### src/rtl/midi_uart_rx.sv
// MIDI 8N1 UART receiver: synchronises midi_rx, samples mid-bit, reports bytes and framing errors.
// Optional build macro MIDI_RX_MAJORITY_EN enables 2-of-3 majority voting on every bit decision.
module midi_uart_rx #(
  parameter int CLOCK_HZ     = 50000000,
  parameter int BAUD         = 31250,
  parameter int CLKS_PER_BIT = CLOCK_HZ / BAUD,
  parameter int SYNC_STAGES  = 2
) (
  input  logic       clock_50_000_000,
  input  logic       reset_l,
  input  logic       midi_rx,
  output logic [7:0] data_in,
  output logic       data_in_ready,
  output logic       framing_error,
  output logic       busy
);

  localparam int TIMER_W = $clog2(CLKS_PER_BIT);
  localparam logic [TIMER_W-1:0] HALF_BIT = TIMER_W'(CLKS_PER_BIT / 2 - 1);
  localparam logic [TIMER_W-1:0] FULL_BIT = TIMER_W'(CLKS_PER_BIT - 1);

  typedef enum logic [2:0] {IDLE, START, DATA, STOP, BREAK} state_t;

  state_t               state, state_nxt;
  logic [SYNC_STAGES-1:0] sync;
  logic                 rx_s, rx_prev, rx_bit, tick;
  logic [TIMER_W-1:0]   timer, timer_nxt;
  logic [2:0]           bit_idx, bit_idx_nxt;
  logic [7:0]           shift, shift_nxt, data_nxt;
  logic                 ready_nxt, fe_nxt;

  // Synchroniser resets to the idle-high level so reset release never fakes a start edge
  always_ff @(posedge clock_50_000_000 or negedge reset_l) begin
    if (!reset_l) begin
      sync    <= '1;
      rx_prev <= 1'b1;
    end else begin
      sync    <= {sync[SYNC_STAGES-2:0], midi_rx};
      rx_prev <= rx_s;
    end
  end

  assign rx_s = sync[SYNC_STAGES-1];

`ifdef MIDI_RX_MAJORITY_EN
  logic rx_prev2;

  function automatic logic majority3(input logic a, input logic b, input logic c);
    return (a & b) | (a & c) | (b & c);
  endfunction

  always_ff @(posedge clock_50_000_000 or negedge reset_l) begin
    if (!reset_l) rx_prev2 <= 1'b1;
    else          rx_prev2 <= rx_prev;
  end

  assign rx_bit = majority3(rx_s, rx_prev, rx_prev2);
`else
  assign rx_bit = rx_s;
`endif

  assign tick = (timer == '0);
  assign busy = (state != IDLE);

  always_comb begin
    state_nxt   = state;
    timer_nxt   = tick ? timer : timer - 1'b1;
    bit_idx_nxt = bit_idx;
    shift_nxt   = shift;
    data_nxt    = data_in;
    ready_nxt   = 1'b0;
    fe_nxt      = 1'b0;
    case (state)
      IDLE: begin
        if (!rx_s && rx_prev) begin
          state_nxt = START;
          timer_nxt = HALF_BIT;
        end
      end
      START: begin
        if (tick) begin
          if (!rx_bit) begin
            state_nxt   = DATA;
            bit_idx_nxt = 3'd0;
            timer_nxt   = FULL_BIT;
          end else begin
            state_nxt = IDLE;
          end
        end
      end
      DATA: begin
        if (tick) begin
          shift_nxt = {rx_bit, shift[7:1]};
          timer_nxt = FULL_BIT;
          if (bit_idx == 3'd7) state_nxt = STOP;
          else                 bit_idx_nxt = bit_idx + 1'b1;
        end
      end
      STOP: begin
        // Leave at mid stop bit so the next start edge is never missed
        if (tick) begin
          if (rx_bit) begin
            data_nxt  = shift;
            ready_nxt = 1'b1;
            state_nxt = IDLE;
          end else begin
            fe_nxt    = 1'b1;
            state_nxt = BREAK;
          end
        end
      end
      BREAK: begin
        if (rx_s) state_nxt = IDLE;
      end
      default: state_nxt = IDLE;
    endcase
  end

  always_ff @(posedge clock_50_000_000 or negedge reset_l) begin
    if (!reset_l) begin
      state         <= IDLE;
      timer         <= '0;
      bit_idx       <= 3'd0;
      shift         <= 8'h00;
      data_in       <= 8'h00;
      data_in_ready <= 1'b0;
      framing_error <= 1'b0;
    end else begin
      state         <= state_nxt;
      timer         <= timer_nxt;
      bit_idx       <= bit_idx_nxt;
      shift         <= shift_nxt;
      data_in       <= data_nxt;
      data_in_ready <= ready_nxt;
      framing_error <= fe_nxt;
    end
  end

endmodule
### config.mk
export PLATFORM = ihp-sg13g2
export DESIGN_NAME = midi_uart_rx
export DESIGN_NICKNAME = d
export VERILOG_FILES = /design/src/rtl/midi_uart_rx.sv
export SDC_FILE = /design/constraint.sdc
export NUM_CORES = 1
export LEC_CHECK = 0
export ABC_CLOCK_PERIOD_IN_PS = 1300
export BUFFER_PORTS_ARGS = -buffer_cell sg13g2_buf_4
export CORE_MARGIN = 20
export CORE_UTILIZATION = 55
export DETAILED_ROUTE_END_ITERATION = 10
export PLACE_DENSITY = 0.77
export SYNTH_ARGS = -nofsm -noshare
export SYNTH_HDL_FRONTEND = slang
export SYNTH_SLANG_ARGS = --single-unit
### constraint.sdc
create_clock -name clock_50_000_000 -period 1.3 [get_ports clock_50_000_000]
set_input_delay 0.26 -clock clock_50_000_000 [delete_from_list [all_inputs] [get_ports clock_50_000_000]]
set_output_delay 0.26 -clock clock_50_000_000 [all_outputs]
set_load 0.1 [all_outputs]
==> results.toml, run 1 <==
[outcome]
outcome = "finished clean"

[synthesis]
yosysTopAreaCellShare_pct = 60.4
synth_area_leaders = "dfrbpq_1, mux2_1, o21ai_1, nor2_1, a21oi_1"
syn-cell-area_um2 = 3080
synth-warning-count = 1
synth.largest_area_cell = "dfrbpq_1"
ys_seq_area_share_pct = 60.4
synth_ff_type = "dfrbpq_1"
synth_most_common_cell = "dfrbpq_1"
synth_cells = 149
ys_types = 29
synth_common_cells = "dfrbpq_1, mux2_1, o21ai_1"
synth_nets = 152
avgSynthCellArea_um2 = 20.7
ys_seq_elements = 38

[setup_path]
startpoint_type = "flip-flop"
path_class = "flip-flop to flip-flop"
r2r_slack_ps = 70
crit_arrival_ps = 1330
critPathMaxFanout = 5
critPathRequiredTime_ps = 1400
endpoint_kind = "flip-flop"

[sta]
clock_skew_ps = 3.58
relSlewSlack_pct = 88.3
setup_tns_ps = 0
hold_viol_final = 0
setup_viol = 0
worstMarginPinSlew_ps = 294
grt_setup_unrepaired = "false"
fin_crit_ps = 1230
max_freq_mhz = 815
period_share_pct = 94.4
drv_fanout = 0
finalMaxSlewViolations = 0

[detailed_routing]
drt_first_pass_iters = 4
dr.first_iter.drc_count = 41
wl_per_cell_um = 24.9
viasPerCell = 6.31
ant_nets = 0
wl_um = 4680
drc = 0
via_count = 1187

[layout]
seqCellArea_um2 = 1860
final_layout_size_suffix_gt1_share_pct = 16.0
fillCellCount = 259
multiInputGateArea_um2 = 1150
syn2layout_area_growth_pct = 14.6
antennaDiodeCount = 0
stdcell_count = 188
num-nets-final = 191

[floorplan]
die_y_um = 115
taps = 0
rows = 19
die_area_um2 = 13200
io_pins = 14
coreArea_um2 = 5340
die_w_um = 115
start_util_pct = 57.7

[clock_network]
clkSinkCount = 38
ctsHoldBuffers = 0
root_buffer = "buf_4"
cts_tree = "done"
clkLatencyLatePin_ps = 220
cts_inserted_buffers = 9
cts_max_level = 3
clkTransAtPathRegs_ps = 40
clk_path_buf_depth = 2

[place]
port-buffer-count = 13
dp_hpwl_um = 3620
dp_cells = 176
place_congestion = 0.473

[global_routing]
grt_pass1_vias = 1259
grt_overflow = 0
grtUsageTotal_pct = 5.52
grt_first_pass_wirelength_um = 7740
grt_antenna_before_repair = 0
grt_max_degree = 9

[power_and_ir_drop]
p_per_area_nw_per_um2 = 785
p_sw_mw = 0.540
combinationalPowerShare_pct = 12.1
p_int_mw = 2.23
p_sw_share_pct = 19.5
power_leakage_nw = 134
clkPwrFrac_pct = 18.3
pwr-share-seq_pct = 69.5
ir_drop_mv = 8.10

[run]
maxCapViolCount = 0

[worst_hold_path]
min_path_type = "input port to flip-flop"
kinds of logic (layout without fill, tap and decap cells):
family                 count (synthesis)  count (layout)  share of synthesized area (%)
flip-flops                            38              38                           60.4
multiplexers                          18              18                           10.6
AO/OA/AOI/OAI                         25              25                           7.95
buffers and inverters                 11              50                           2.59
XOR/XNOR                               3               3                           1.41
AND/OR/NAND/NOR                       54              54                           17.0
state kept, by name, indices dropped and copies added, names as in the netlist:
name / flops
data_in: 8
bit_idx: 3
framing_error: 1
rx_prev: 1
shift: 8
state: 3
timer: 11
data_in_ready: 1
sync: 2
power by group through the flow:
stage | registers [mW] | logic [mW] | clock network (mW)
after floorplan | 1.91 | 0.247 | 0
after global placement | 1.93 | 0.314 | 0
after detailed placement | 1.94 | 0.323 | 0
after CTS | 1.92 | 0.328 | 0.522
after global routing | 1.94 | 0.377 | 0.565
final | 1.93 | 0.336 | 0.508
what timing repair did:
action                     in CTS  in global routing
setup endpoints to repair       0                 22
setup buffers                   0                  1
gates resized for setup         0                  4
path summary, 6_finish.rpt:
path                       startpoint         end  cells after the start
setup / recovery             timer[1]  data_in[5]                      6
hold / removal                midi_rx     sync[0]                      2
setup reg to reg             timer[1]  data_in[5]                      6
hold reg to reg               sync[0]     sync[1]                      0
min in group asynchronous     reset_l    shift[4]                      1
max in group asynchronous     reset_l    shift[1]                      2
per-layer routing:
metal / wire [um] / share of wire, % / vias to the layer above / track usage (%)
Metal3: 1940 / 42 / 12 / 8.51
Metal2: 2690 / 58 / 538 / 14.3
Metal5: 0 / 0 / - / 0
Metal1: - / - / 637 / -
Metal4: 42 / 0.90 / 0 / 0
stage by stage:
stage	utilization, %	hold WS, ps	power, mW	setup WS (ps)	cell area, um2
2_1_floorplan	-	184	2.15	136	3080
3_3_place_gp	63.0	186	2.24	76.6	3370
3_5_place_dp	63.0	192	2.26	20.2	3370
4_1_cts	65.7	147	2.77	7.96	3510
5_1_grt	66.1	140	2.88	7.05	3530
6_report	66.1	156	2.77	73.3	3530
area by class of cell:
type	count	share of cell area [%]
clock buffer	9	3.70
clock inverter	2	0.308
inverter	6	0.925
multi-input combinational	100	32.5
sequential	38	52.8
timing repair buffer	33	9.82
cells in the final DEF, fill, tap and decap left out:
cell type,count
a21o_1,3
a21oi_1,7
a221oi_1,1
a22oi_1,1
and2_1,3
and4_1,1
buf_1,16
buf_2,3
buf_4,23
dfrbpq_1,37
dfrbpq_2,1
inv_1,8
mux2_1,18
nand2_1,8
nand2b_1,5
nand3_1,2
nand3b_1,3
nand4_1,2
nor2_1,9
nor2_2,1
nor2b_1,1
nor3_1,6
nor3_2,1
nor4_1,3
nor4_2,1
o21ai_1,13
or2_1,2
or3_1,4
or4_1,2
xnor2_1,2
xor2_1,1
worst max-delay path, cell delays in order (launching register included):
cell and delay [ps]:
dfrbpq_2 210, nor4_2 220, buf_2 140, nand2_1 60
or4_1 210, buf_2 120, mux2_1 150
Note: power is estimated with default switching activity, not from simulation.
==> run 2, diff against run 1 <==
--- a/config.mk
+++ b/config.mk
@@ -11,6 +11,8 @@
 export CORE_UTILIZATION = 55
 export DETAILED_ROUTE_END_ITERATION = 10
 export PLACE_DENSITY = 0.77
+export SETUP_SLACK_MARGIN = 0.4
+export SLEW_MARGIN = 20
 export SYNTH_ARGS = -nofsm -noshare
 export SYNTH_HDL_FRONTEND = slang
 export SYNTH_SLANG_ARGS = --single-unit
==> constraint.sdc (replaced) <==
create_clock -name clock_50_000_000 -period 1.3 [get_ports clock_50_000_000]
set_input_delay 0.39 -clock clock_50_000_000 [delete_from_list [all_inputs] [get_ports clock_50_000_000]]
set_output_delay 0.39 -clock clock_50_000_000 [all_outputs]
set_load 0.1 [all_outputs]
==> results.toml, run 2 (synthesized netlist as in run 1, its figures left out) <==
[global_routing]
grt_overflow = 0
grt_pass1_vias = 1499
grt_first_pass_wirelength_um = 10100
grtUsageTotal_pct = 7.36
grt_max_degree = 9
grt_antenna_before_repair = 0

[power_and_ir_drop]
p_sw_mw = 0.689
p_int_mw = 2.38
clkPwrFrac_pct = 19.2
p_per_area_nw_per_um2 = 698
pwr-share-seq_pct = 63.3
ir_drop_mv = 8.50
p_sw_share_pct = 22.4
power_mw = 3.07
power_leakage_nw = 107
combinationalPowerShare_pct = 17.5

[sta]
hold_viol_final = 0
finalMaxSlewViolations = 0
clock_skew_ps = 8.81
period_share_pct = 98.7
setup_viol = 0
grt_setup_unrepaired = "true"
relSlewSlack_pct = 90.5
worstMarginPinSlew_ps = 237
drv_fanout = 0
max_freq_mhz = 780
setup_tns_ps = 0
fin_crit_ps = 1280

[layout]
num-nets-final = 234
syn2layout_area_growth_pct = 42.7
top_register = "timer"
mostFrequentLayoutCells = "buf_1, dfrbpq_1, mux2_1, dfrbpq_2, o21ai_1"
final_common_cell = "buf_1"
multiInputGateArea_um2 = 1240
final_layout_size_suffix_gt1_share_pct = 33.1
seqCellArea_um2 = 1890
stdcell_count = 236
antennaDiodeCount = 0
largest_register_ffs = 11
fillCellCount = 170
reg_top3 = "timer: 11 flops, data_in: 8 flops, shift: 8 flops"

[setup_path]
path_cells = "buf_8 -> nor2_2 -> buf_2 -> buf_2 -> buf_2 -> buf_2 -> buf_2 -> buf_1 -> buf_2 -> buf_1 -> buf_1 -> buf_2 -> a22oi_1 -> nor2_1"
cpPeakStageDelay_ps = 200
crit_arrival_ps = 1390
critPathMaxFanout = 2
r2r_start = "state[0]"
cp_slowest_cell = "dfrbpq_2"
endpoint_kind = "flip-flop"
path_buf_inv = 11
startpoint_type = "flip-flop"
critPathRequiredTime_ps = 1410
path_class = "flip-flop to flip-flop"
crit_family = "buffers and inverters"
crit_top_cell = "buf_2"
cp-startpoint = "state[0]"
r2r_slack_ps = 20

[floorplan]
taps = 0
io_pins = 14
die_w_um = 115
coreArea_um2 = 5340
rows = 19
die_y_um = 115
start_util_pct = 57.7
die_area_um2 = 13200

[clock_network]
cts_tree = "done"
clk_path_buf_depth = 2
root_buffer = "buf_4"
clkLatencyLatePin_ps = 230
clkTransAtPathRegs_ps = 50
clkSinkCount = 38
ctsHoldBuffers = 0
cts_inserted_buffers = 9
cts_max_level = 3

[place]
dp_cells = 172
port-buffer-count = 13
place_congestion = 0.473
dp_hpwl_um = 3530

[run]
maxCapViolCount = 0

[detailed_routing]
viasPerCell = 6.44
dr.first_iter.drc_count = 252
wl_um = 6670
wl_per_cell_um = 28.3
via_count = 1521
ant_nets = 0
drt_first_pass_iters = 4
drc = 0

[worst_hold_path]
min_path_type = "flip-flop to flip-flop"
worstHoldStart = "sync[0]"

[outcome]
outcome = "finished clean"
[run 2: cell types whose count changed in the layout (fill, tap and decap cells not counted), moves of 3 or more]
cell / delta
buf_4: -12
buf_16: +10
dfrbpq_2: +16
buf_8: +5
buf_1: +36
nor3_1: -3
nor3_2: +3
nand2_2: +6
dfrbpq_1: -16
nand2_1: -6
buf_2: +9
nor2_1: -4
nor2_2: +4
[run 2: what timing repair did]
item	in CTS	in global routing
setup buffers	42	6
setup endpoints to repair	46	46
gates resized for setup	55	14
pin swaps	9	3
[run 2: stage by stage]
step / utilization, % / hold WS (ps) / cell area (um2) / worst slack, ps
2_1_floorplan: - / 184 / 3170 / 149
3_3_place_gp: 63.1 / 188 / 3370 / 68.7
3_5_place_dp: 63.1 / 192 / 3370 / 41.7
4_1_cts: 80.0 / 204 / 4270 / 155
5_1_grt: 82.3 / 220 / 4400 / -44.7
6_report: 82.3 / 206 / 4400 / 17.5
[run 2: worst paths after layout]
path,to,depth (start not counted)
worst max-delay path,state[2],14
worst min-delay path,sync[1],0
worst max register to register,state[2],14
worst min register to register,sync[1],0
max in group asynchronous,timer[2],2
min in group asynchronous,shift[4],1
[run 2: cell type report]
cell class / instances / area share [%]
flip-flops and latches: 38 / 43.0
multi-input cells: 100 / 28.3
repair buffers: 76 / 23.9
clock buffers: 14 / 3.80
inverters: 6 / 0.743
clock inverters: 2 / 0.248
[run 2: metal layers]
| metal | vias up | track usage, % | wire length (um) |
|---|---|---|---|
| Metal5 | - | 0 | 17 |
| Metal4 | 2 | 0.858 | 545 |
| Metal3 | 86 | 9.61 | 2260 |
| Metal2 | 708 | 20.5 | 3840 |
| Metal1 | 725 | - | - |
[run 2: power by group through the flow]
stage | clock, mW | combinational, mW | sequential [mW]
after floorplan | 0 | 0.275 | 1.92
after global placement | 0 | 0.317 | 1.94
after detailed placement | 0 | 0.329 | 1.95
after CTS | 0.572 | 0.446 | 1.94
after global routing | 0.643 | 0.592 | 1.96
final | 0.590 | 0.536 | 1.94
==> run 3, diff against run 2 <==
--- a/config.mk
+++ b/config.mk
@@ -8,9 +8,8 @@
 export ABC_CLOCK_PERIOD_IN_PS = 1300
 export BUFFER_PORTS_ARGS = -buffer_cell sg13g2_buf_4
 export CORE_MARGIN = 20
-export CORE_UTILIZATION = 55
+export CORE_UTILIZATION = 40
 export DETAILED_ROUTE_END_ITERATION = 10
-export PLACE_DENSITY = 0.77
 export SETUP_SLACK_MARGIN = 0.4
 export SLEW_MARGIN = 20
 export SYNTH_ARGS = -nofsm -noshare
==> results.toml, run 3 (synthesized netlist as in run 1, its figures left out) <==
[floorplan]
die_y_um = 128
die_area_um2 = 16300
io_pins = 14
coreArea_um2 = 7260
taps = 0
rows = 22
die_w_um = 128
start_util_pct = 42.4

[layout]
largest_register_ffs = 11
antennaDiodeCount = 0
final_common_cell = "buf_1"
top_register = "timer"
syn2layout_area_growth_pct = 37.9
final_util_pct = 58.5
multiInputGateArea_um2 = 1270
num-nets-final = 216
seqCellArea_um2 = 1890
reg_top3 = "timer: 11 flops, data_in: 8 flops, shift: 8 flops"
mostFrequentLayoutCells = "buf_1, dfrbpq_1, mux2_1, dfrbpq_2, o21ai_1"
final_layout_size_suffix_gt1_share_pct = 35.8
fillCellCount = 346

[clock_network]
cts_tree = "done"
clkLatencyLatePin_ps = 230
cts_inserted_buffers = 9
clkSinkCount = 38
clkTransAtPathRegs_ps = 40
root_buffer = "buf_4"
cts_max_level = 3
clk_path_buf_depth = 2
ctsHoldBuffers = 0

[detailed_routing]
wl_um = 5780
viasPerCell = 6.08
drc = 0
dr.first_iter.drc_count = 45
metal3_length_um = 2290
wl_metal2_um = 3360
ant_nets = 0
via_count = 1326
metal4WireLength_um = 121
drt_first_pass_iters = 4
wl_per_cell_um = 26.5

[power_and_ir_drop]
p_per_area_nw_per_um2 = 700
power_leakage_nw = 230
power_mw = 2.97
ir_drop_mv = 10.3

[global_routing]
grt_antenna_before_repair = 0
grt_pass1_vias = 1361
grt_overflow = 0
grtUsageTotal_pct = 4.92
grt_first_pass_wirelength_um = 8750
grt_max_degree = 9

[sta]
grt_setup_unrepaired = "true"
drv_fanout = 0
setup_viol = 0
finalMaxSlewViolations = 0
setup_tns_ps = 0
max_freq_mhz = 868
period_share_pct = 88.7
relSlewSlack_pct = 93.1
clock_skew_ps = 6.33
worstMarginPinSlew_ps = 172
hold_slack_ps = 196
fin_crit_ps = 1150
hold_viol_final = 0

[place]
place_congestion = 0.464
port-buffer-count = 13
dp_hpwl_um = 3590

[run]
maxCapViolCount = 0

[setup_path]
worstSetupEndpoint = "state[0]"
r2r_start = "timer[1]"
startpoint_type = "flip-flop"
path_class = "flip-flop to flip-flop"
crit_arrival_ps = 1220
rr_endpoint = "state[0]"
endpoint_kind = "flip-flop"
ff2ff_path_depth = 5
critPathMaxFanout = 6
r2r_slack_ps = 150
cp-startpoint = "timer[1]"
critPathRequiredTime_ps = 1370

[worst_hold_path]
min_path_type = "flip-flop to flip-flop"

[outcome]
outcome = "finished clean"
run 3: cell count changes in the layout (fill, tap and decap cells not counted), moves of 2 or more:
cell / change
buf_1: -17
a21oi_1: -2
a21oi_2: +2
buf_16: -2
buf_2: -2
buf_8: +2
run 3: cell type report:
class | instances | area share (%)
clock buffers | 14 | 3.93
clock inverters | 2 | 0.256
inverters | 6 | 0.769
multi-input cells | 100 | 29.8
flip-flops and latches | 38 | 44.5
repair buffers | 58 | 20.7
run 3: metrics by stage:
step	instance area, um2	setup WS, ps	instances
final	4250	147	218
after global routing	4250	86.4	218
after CTS	4080	188	211
after detailed placement	3400	88.3	173
after global placement	3400	130	173
after floorplan	3170	149	149
run 3: report_power, final:
| group | internal [mW] | total (mW) | switching [mW] |
|---|---|---|---|
| sequential | 1.82 | 1.96 | 0.134 |
| combinational | 0.212 | 0.443 | 0.231 |
| clock | 0.301 | 0.576 | 0.274 |
| total | 2.34 | 2.97 | 0.638 |
run 3: worst min path at each step:
stage | startpoint | depth (start not counted) | to | slack [ps]
4_1_cts | sync[0] | 0 | sync[1] | 200
2_1_floorplan | sync[0] | 0 | sync[1] | 180
6_report | sync[0] | 0 | sync[1] | 200
3_5_place_dp | sync[0] | 0 | sync[1] | 190
3_3_place_gp | sync[0] | 0 | sync[1] | 180
5_1_grt | sync[0] | 0 | sync[1] | 210
run 3: timing repair:
item	CTS	global route
pin swaps	4	5
setup buffers	22	7
gates resized for setup	47	14
endpoints found under the setup margin	46	46
run 3: worst max-delay path, stage by stage (launching register included):
cell      delay [ps]
dfrbpq_2         190
nor4_2           130
buf_2            130
and4_2           220
nand4_1          130
a221oi_1         200
run 3: per-layer routing:
| layer | vias up | track usage (%) | part of all wire [%] |
|---|---|---|---|
| Metal5 | - | 0 | 0 |
| Metal1 | 690 | - | - |
| Metal3 | 24 | 7.26 | 40 |
| Metal4 | 0 | 0 | 2.1 |
| Metal2 | 612 | 13.1 | 58 |
